$ cat config.mk
export PLATFORM = asap7
export DESIGN_NAME = column_mux_flat
export DESIGN_NICKNAME = d
export VERILOG_FILES = /design/src/rtl/column_mux_pkg.sv /design/src/rtl/column_mux_if.sv /design/src/rtl/column_mux_watchdog.sv /design/src/rtl/column_mux.sv /design/src/flat_wrapper.sv
export SDC_FILE = /design/constraint.sdc
export NUM_CORES = 1
export LEC_CHECK = 0
export ABC_AREA = 1
export BUFFER_PORTS_ARGS = -buffer_cell BUFx2_ASAP7_75t_R
export CAP_MARGIN = 0
export CORE_MARGIN = 1
export CORE_UTILIZATION = 35
export CORNER = TC
export DETAILED_ROUTE_END_ITERATION = 6
export GPL_ROUTABILITY_DRIVEN = 0
export SKIP_LAST_GASP = 1
export SLEW_MARGIN = 15
export SYNTH_ARGS = -nofsm -noshare
export SYNTH_HDL_FRONTEND = slang
export SYNTH_SLANG_ARGS = --single-unit
$ cat constraint.sdc
# times in ps, capacitances in fF
create_clock -name clk -period 250 [get_ports clk]
set_input_delay 50 -clock clk [delete_from_list [all_inputs] [get_ports clk]]
set_output_delay 50 -clock clk [all_outputs]
set_load 1 [all_outputs]
$ cat src/rtl/column_mux_pkg.sv
// Shared types, default constants and the row-pattern helper for the LED-matrix row multiplexer.
package column_mux_pkg;

    typedef enum logic [1:0] {
        ST_IDLE  = 2'd0,
        ST_DEAD  = 2'd1,
        ST_ON    = 2'd2,
        ST_FAULT = 2'd3
    } state_t;

    localparam int DEF_NB_MUX         = 8;
    localparam int DEF_DEAD_CYCLES    = 4;
    localparam int DEF_TIMEOUT_CYCLES = 4096;
    localparam int MAX_MUX            = 64;

    // Bits at or above nb are zero; callers cast the result down to their row count.
    function automatic logic [MAX_MUX-1:0] row_onehot(input int unsigned idx, input logic on,
                                                      input int unsigned nb, input logic active_low);
        logic [MAX_MUX-1:0] v;
        v = '0;
        for (int unsigned i = 0; i < MAX_MUX; i++) begin
            if (i < nb) begin
                v[i] = (on && (i == idx)) ^ active_low;
            end else begin
                v[i] = 1'b0;
            end
        end
        return v;
    endfunction

endpackage

$ cat src/rtl/column_mux_if.sv
// Row-multiplexer bus: controller-side strobes in, row switch drive and status out.
interface column_mux_if #(parameter int NB_MUX = 8);
    localparam int IDX_W = $clog2(NB_MUX);

    logic              column_ready;
    logic              position_sync;
    logic              display_en;
    logic [NB_MUX-1:0] mux_out;
    logic [IDX_W-1:0]  mux_index;
    logic              blanked;
    logic              watchdog_fault;

    modport master (
        output column_ready, position_sync, display_en,
        input  mux_out, mux_index, blanked, watchdog_fault
    );

    modport slave (
        input  column_ready, position_sync, display_en,
        output mux_out, mux_index, blanked, watchdog_fault
    );
endinterface

$ cat src/rtl/column_mux_watchdog.sv
// Enabled cycle counter for the ON state; raises timeout while the last allowed cycle is running.
module mux_watchdog #(
    parameter int TIMEOUT_CYCLES = 4096
) (
    input  logic clk,
    input  logic nrst,
    input  logic clk_enable,
    input  logic clear,
    input  logic run,
    output logic timeout
);
    localparam int CW = $clog2(TIMEOUT_CYCLES) + 1;

    logic [CW-1:0] cnt_r;

    // Counter register: clear wins over run, nothing moves without clk_enable.
    always_ff @(posedge clk) begin
        if (!nrst) begin
            cnt_r <= '0;
        end else if (clk_enable) begin
            if (clear) begin
                cnt_r <= '0;
            end else if (run) begin
                cnt_r <= cnt_r + 1'b1;
            end else begin
                cnt_r <= cnt_r;
            end
        end else begin
            cnt_r <= cnt_r;
        end
    end

    assign timeout = run && (cnt_r == CW'(TIMEOUT_CYCLES - 1));
endmodule

$ cat src/rtl/column_mux.sv
// LED-matrix row multiplexer: dead-time between rows, slice realignment and a stall watchdog.
module column_mux
    import column_mux_pkg::*;
#(
    parameter int NB_MUX         = DEF_NB_MUX,
    parameter int DEAD_CYCLES    = DEF_DEAD_CYCLES,
    parameter int TIMEOUT_CYCLES = DEF_TIMEOUT_CYCLES,
    parameter int MUX_ACTIVE_LOW = 1
) (
    input  logic         clk,
    input  logic         nrst,
    input  logic         clk_enable,
    column_mux_if.slave  bus
);
    localparam int   IW  = $clog2(NB_MUX);
    localparam int   DW  = $clog2(DEAD_CYCLES) + 1;
    localparam logic ALO = (MUX_ACTIVE_LOW != 0);

    state_t            state_r, state_next_s;
    logic [IW-1:0]     next_idx_r, next_idx_next_s;
    logic [IW-1:0]     pending_r, pending_next_s, target_s;
    logic [DW-1:0]     dead_cnt_r, dead_next_s;
    logic [NB_MUX-1:0] mux_out_r, mux_next_s;
    logic [IW-1:0]     mux_index_r, idx_next_s;
    logic              blanked_r, fault_r;
    logic              timeout_s;

    mux_watchdog #(.TIMEOUT_CYCLES(TIMEOUT_CYCLES)) u_wd (
        .clk        (clk),
        .nrst       (nrst),
        .clk_enable (clk_enable),
        .clear      (state_r != ST_ON),
        .run        (state_r == ST_ON),
        .timeout    (timeout_s)
    );

    // State register.
    always_ff @(posedge clk) begin
        if (!nrst) begin
            state_r <= ST_IDLE;
        end else if (clk_enable) begin
            state_r <= state_next_s;
        end else begin
            state_r <= state_r;
        end
    end

    // Next-state: display_en dominates, then a row-select event, then dead-time/watchdog expiry.
    always_comb begin
        state_next_s    = state_r;
        pending_next_s  = pending_r;
        next_idx_next_s = next_idx_r;
        dead_next_s     = dead_cnt_r;
        if (bus.position_sync) begin
            target_s = '0;
        end else begin
            target_s = next_idx_r;
        end
        if (!bus.display_en) begin
            state_next_s    = ST_IDLE;
            next_idx_next_s = '0;
            dead_next_s     = '0;
        end else if (bus.column_ready) begin
            state_next_s   = ST_DEAD;
            dead_next_s    = '0;
            pending_next_s = target_s;
            if (bus.position_sync) begin
                next_idx_next_s = IW'(1);
            end else begin
                next_idx_next_s = next_idx_r + 1'b1;
            end
        end else begin
            if (bus.position_sync) begin
                next_idx_next_s = '0;
            end else begin
                next_idx_next_s = next_idx_r;
            end
            case (state_r)
                ST_DEAD: begin
                    if (dead_cnt_r == DW'(DEAD_CYCLES - 1)) begin
                        state_next_s = ST_ON;
                        dead_next_s  = '0;
                    end else begin
                        dead_next_s = dead_cnt_r + 1'b1;
                    end
                end
                ST_ON: begin
                    if (timeout_s) begin
                        state_next_s = ST_FAULT;
                    end else begin
                        state_next_s = ST_ON;
                    end
                end
                default: state_next_s = state_r;
            endcase
        end
    end

    // Output pattern follows the next state so the row switches stay registered.
    always_comb begin
        mux_next_s = NB_MUX'(row_onehot(32'd0, 1'b0, NB_MUX, ALO));
        idx_next_s = mux_index_r;
        if (state_next_s == ST_ON) begin
            if (state_r == ST_ON) begin
                mux_next_s = mux_out_r;
            end else begin
                mux_next_s = NB_MUX'(row_onehot(32'(pending_r), 1'b1, NB_MUX, ALO));
                idx_next_s = pending_r;
            end
        end else begin
            idx_next_s = mux_index_r;
        end
    end

    // Datapath and output registers.
    always_ff @(posedge clk) begin
        if (!nrst) begin
            next_idx_r  <= '0;
            pending_r   <= '0;
            dead_cnt_r  <= '0;
            mux_out_r   <= NB_MUX'(row_onehot(32'd0, 1'b0, NB_MUX, ALO));
            mux_index_r <= '0;
            blanked_r   <= 1'b1;
            fault_r     <= 1'b0;
        end else if (clk_enable) begin
            next_idx_r  <= next_idx_next_s;
            pending_r   <= pending_next_s;
            dead_cnt_r  <= dead_next_s;
            mux_out_r   <= mux_next_s;
            mux_index_r <= idx_next_s;
            blanked_r   <= (state_next_s != ST_ON);
            fault_r     <= (state_next_s == ST_FAULT);
        end else begin
            next_idx_r  <= next_idx_r;
            pending_r   <= pending_r;
            dead_cnt_r  <= dead_cnt_r;
            mux_out_r   <= mux_out_r;
            mux_index_r <= mux_index_r;
            blanked_r   <= blanked_r;
            fault_r     <= fault_r;
        end
    end

    assign bus.mux_out        = mux_out_r;
    assign bus.mux_index      = mux_index_r;
    assign bus.blanked        = blanked_r;
    assign bus.watchdog_fault = fault_r;
endmodule

$ cat src/flat_wrapper.sv
// flat-port wrapper written by rule: the top's interface ports become plain ports
module column_mux_flat import column_mux_pkg::*;
#(
    parameter int NB_MUX         = DEF_NB_MUX,
    parameter int DEAD_CYCLES    = DEF_DEAD_CYCLES,
    parameter int TIMEOUT_CYCLES = DEF_TIMEOUT_CYCLES,
    parameter int MUX_ACTIVE_LOW = 1
)
  (clk, nrst, clk_enable, bus_column_ready, bus_position_sync, bus_display_en, bus_mux_out, bus_mux_index, bus_blanked, bus_watchdog_fault);
  column_mux_if #(.NB_MUX(NB_MUX)) bus_i ();
  input  logic clk;
  input  logic nrst;
  input  logic clk_enable;
  input wire logic [$bits(bus_i.column_ready)-1:0] bus_column_ready;
  input wire logic [$bits(bus_i.position_sync)-1:0] bus_position_sync;
  input wire logic [$bits(bus_i.display_en)-1:0] bus_display_en;
  output wire logic [$bits(bus_i.mux_out)-1:0] bus_mux_out;
  output wire logic [$bits(bus_i.mux_index)-1:0] bus_mux_index;
  output wire logic [$bits(bus_i.blanked)-1:0] bus_blanked;
  output wire logic [$bits(bus_i.watchdog_fault)-1:0] bus_watchdog_fault;
  assign bus_i.column_ready = bus_column_ready;
  assign bus_i.position_sync = bus_position_sync;
  assign bus_i.display_en = bus_display_en;
  assign bus_mux_out = bus_i.mux_out;
  assign bus_mux_index = bus_i.mux_index;
  assign bus_blanked = bus_i.blanked;
  assign bus_watchdog_fault = bus_i.watchdog_fault;
  column_mux #(.NB_MUX(NB_MUX), .DEAD_CYCLES(DEAD_CYCLES), .TIMEOUT_CYCLES(TIMEOUT_CYCLES), .MUX_ACTIVE_LOW(MUX_ACTIVE_LOW)) u_core (.clk(clk), .nrst(nrst), .clk_enable(clk_enable), .bus(bus_i));
endmodule
==> metrics.cfg <==
[worst_setup_path]
worstPathRequired_ps = 291
critical_path.slowest_cell = DFFHQNx1
sum_of_buffers_and_inverters_on_the_critical_path = 2
cp_top_family = simple AND/OR/NAND/NOR gates
setup.worst_path.class = register to register
maximum_fanout_along_the_worst_path = 8
critPathMaxStageDelay_ps = 69
cp-end-kind = register
crit_path_start_kind = register
timing.critical_path.mode_cell = NAND2x2
crit_arrival_ps = 304
ordered_cell_list_for_the_critical_path = NOR2x2 -> NAND2x2 -> NOR2x1 -> NAND2x1 -> OAI21x1 -> NOR2x2 -> AOI21x1 -> BUFx6f -> INVx11 -> NAND2x2 -> NAND2x2

[timing]
achievable-frequency_ghz = 3.80
layout_setup_ws_ps = -12.8
period_share = 1.05
finalSetupViolations = 11
worst-slew-pin-transition_ps = 69.4
clock-skew-final_ps = 5.25
grt_setup_unrepaired = yes
max-slew-margin-rel = 0.783
hold_violations = 0
minimum_clock_period_after_layout_ps = 263
timing.final.max_slew_violations = 0

[pwr]
intPower_w = 0.000228
p_leak_nw = 33.6
total_power_w = 0.000314
power.switching_w = 0.0000860
power.share.combinational = 0.146
p_sw_frac = 0.274
cellPowerDensity_nw_per_um2 = 8420
sequentialPowerShare = 0.573
proportion_of_power_drawn_by_the_clock_network = 0.281
maximum_vdd_ir_drop_uv = 2280

[synth]
synth_cell_types = 26
synth_seq_area_share = 0.356
async_set_or_reset_register_ratio_after_synthesis = 0
synth_seq_cells = 37
syn_area_um2 = 30.3
synth.top_cells.by_area = DFFHQNx1 (36%), NAND2x2 (9.1%), AOI21x1 (6.5%), NOR2x1 (6.3%), NAND3x1 (5.8%)
post_synth.cell_area_avg_um2 = 0.128
syn_inst = 237
synth_flop_cell = DFFHQNx1
netlist_top_cells_count = INVx1 (40), DFFHQNx1 (37), NOR2x1 (22)
synthDominantAreaCellType = DFFHQNx1
synth_warnings = 1
mappedNetlistNets = 243
most_instantiated_library_cell_after_synthesis = INVx1
yosysTopAreaCellShare = 0.356

[floorplanning]
die_x_um = 11.3
fp.dieArea_um2 = 128
core_area_um2 = 84.8
io_pins = 19
start_util = 0.358
die_span_in_y_um = 11.3
row_count = 34

[routing]
top_signal_layer_used = M5
vias = 1931
m4WireLength_um = 22
drt_iter0_drc = 20
drt_pre_antenna_iters = 2
detail_route.wirelength_um = 456
average_wire_length_per_cell_after_detail_routing_um = 1.26
residual_drc = 0
m3_wirelength_um = 226
m2_length_um = 194
vias_per_cell = 5.35
number_of_nets_with_antenna_violations_after_detailed_routing = 0

[run_status]
status = finished, violations left
failed_checks = negative setup slack

[cts]
cts-root-buf = BUFx2
cts-buffers-inserted = 5
cts_max_path_buffers = 2
worst_skew_pair.late_latency_ps = 52
cts_tree = built
htree_levels = 2
cts_num_sinks = 37
worst_setup_hold_path_clk_slew_ps = 35

[finish]
num-fill-cells = 431
multiInputGateArea_um2 = 17.0
final_net_count = 299
stdcell_count = 361
synthToLayoutAreaGrowth_pct = 22.8
share_of_post_route_cells_with_drive_strength_above_1 = 0.379
insertedDiodeCount = 0
seqCellArea_um2 = 10.8
final_core_utilization = 0.439
design_area_um2 = 37.2

[global_routing]
grt_overflow_total = 0
number_of_global_route_vias_before_repair = 1866
grt_first_pass_wirelength_um = 796
grt_usage = 0.0486
grt_max_degree = 13

[flow_run]
max_cap_viol_count = 0

[placed_design]
numPlacedInstances = 349
post-dp-hpwl_um = 373
post_dp_cell_area_um2 = 35.8
placement.io_buffers = 18

[hold_path]
timing.hold.worst.class = primary input to register

[worst paths after layout]
| check | from | to | slack [ps] | cells past startpoint |
|---|---|---|---|---|
| max | u_core.u_wd.cnt_r[10] | u_core.bus.mux_out[3] | -13 | 11 |
| min | bus_position_sync | u_core.next_idx_r[2] | 26 | 3 |
| max reg2reg | u_core.u_wd.cnt_r[10] | u_core.bus.mux_out[3] | -13 | 11 |
| min reg2reg | u_core.next_idx_r[2] | u_core.next_idx_r[2] | 50 | 1 |
[flip-flops by register name (all words and copies together) (netlist names)]
signal and count:
u_core.u_wd.cnt_r 13, u_core.bus.mux_out 8, u_core.bus.mux_index 3, u_core.dead_cnt_r 3, u_core.next_idx_r 3, u_core.pending_r 3, u_core.state_r 2, u_core.bus.blanked 1
u_core.bus.watchdog_fault 1
[worst register-to-register path, stage delays in order (launching register included)]
cell	delay (ps)
DFFHQNx1	69
NOR2x2	19
NAND2x2	15
NOR2x1	13
NAND2x1	15
OAI21x1	17
NOR2x2	20
AOI21x1	17
BUFx6f	26
INVx11	16
NAND2x2	12
NAND2x2	12
[final cells by class]
type,count,share of cell area
Multi-Input combinational cell,150,0.455
Clock buffer,7,0.0149
Tap cell,68,0.0532
Inverter,44,0.0568
Timing Repair Buffer,55,0.130
Sequential cell,37,0.290
[kinds of logic (layout without fill, tap and decap cells)]
group | count (synthesis) | count (layout) | synth area share
buffers and inverters | 50 | 106 | 0.0981
DFF | 37 | 37 | 0.356
AOI/OAI and AO/OA | 49 | 49 | 0.176
and+or+nand+nor | 101 | 101 | 0.370
[timing repair]
action / 4_1_cts / 5_1_grt
setup buffers: 3 / 1
endpoints found under the setup margin: 15 / 18
gates resized for setup: 2 / 4
pin swaps: 11 / 12
gates cloned: 1 / 0
hold buffers: 0 / 0
[routing by layer]
layer	global-route usage	vias up
M2	0.108	1006
M3	0.0964	51
M7	0	-
M4	0.0167	17
M6	0	0
M5	0.0167	0
M1	-	857
[power groups by stage]
stage                     combinational, W  clock (W)  sequential (W)
final                            0.0000459  0.0000880        0.000180
after global routing             0.0000484  0.0000952        0.000180
after CTS                        0.0000458  0.0000900        0.000180
after detailed placement         0.0000447          0        0.000187
after global placement           0.0000446          0        0.000187
after floorplan                  0.0000345          0        0.000187
[per-stage QoR]
stage | hold WS [ps] | setup slack, ps | setup TNS (ps)
after floorplan | 50.2 | -17.0 | -174
final | 26.1 | -12.8 | -110
after global placement | 52.0 | -12.3 | -122
after global routing | 23.7 | -24.9 | -259
after CTS | 24.4 | -10.7 | -98.8
after detailed placement | 52.0 | -15.4 | -155
[cell usage in the layout, fill, tap and decap left out, types with 2 or more instances in the layout]
cell type  count
NAND3x1        9
OA21x2         4
BUFx6f         5
NOR2x1        22
AND3x1        14
NAND2x2       19
OA211x2        3
AOI21x1       17
DFFHQNx1      37
NAND3x2        2
NAND2x1       12
OAI21x1       11
BUFx3         32
OR3x1          5
BUFx2         24
INVx1         40
AO21x1        12
NOR2x2         6
AND2x2         8
INVx2          3
Note: power is estimated with default switching activity, not from simulation.
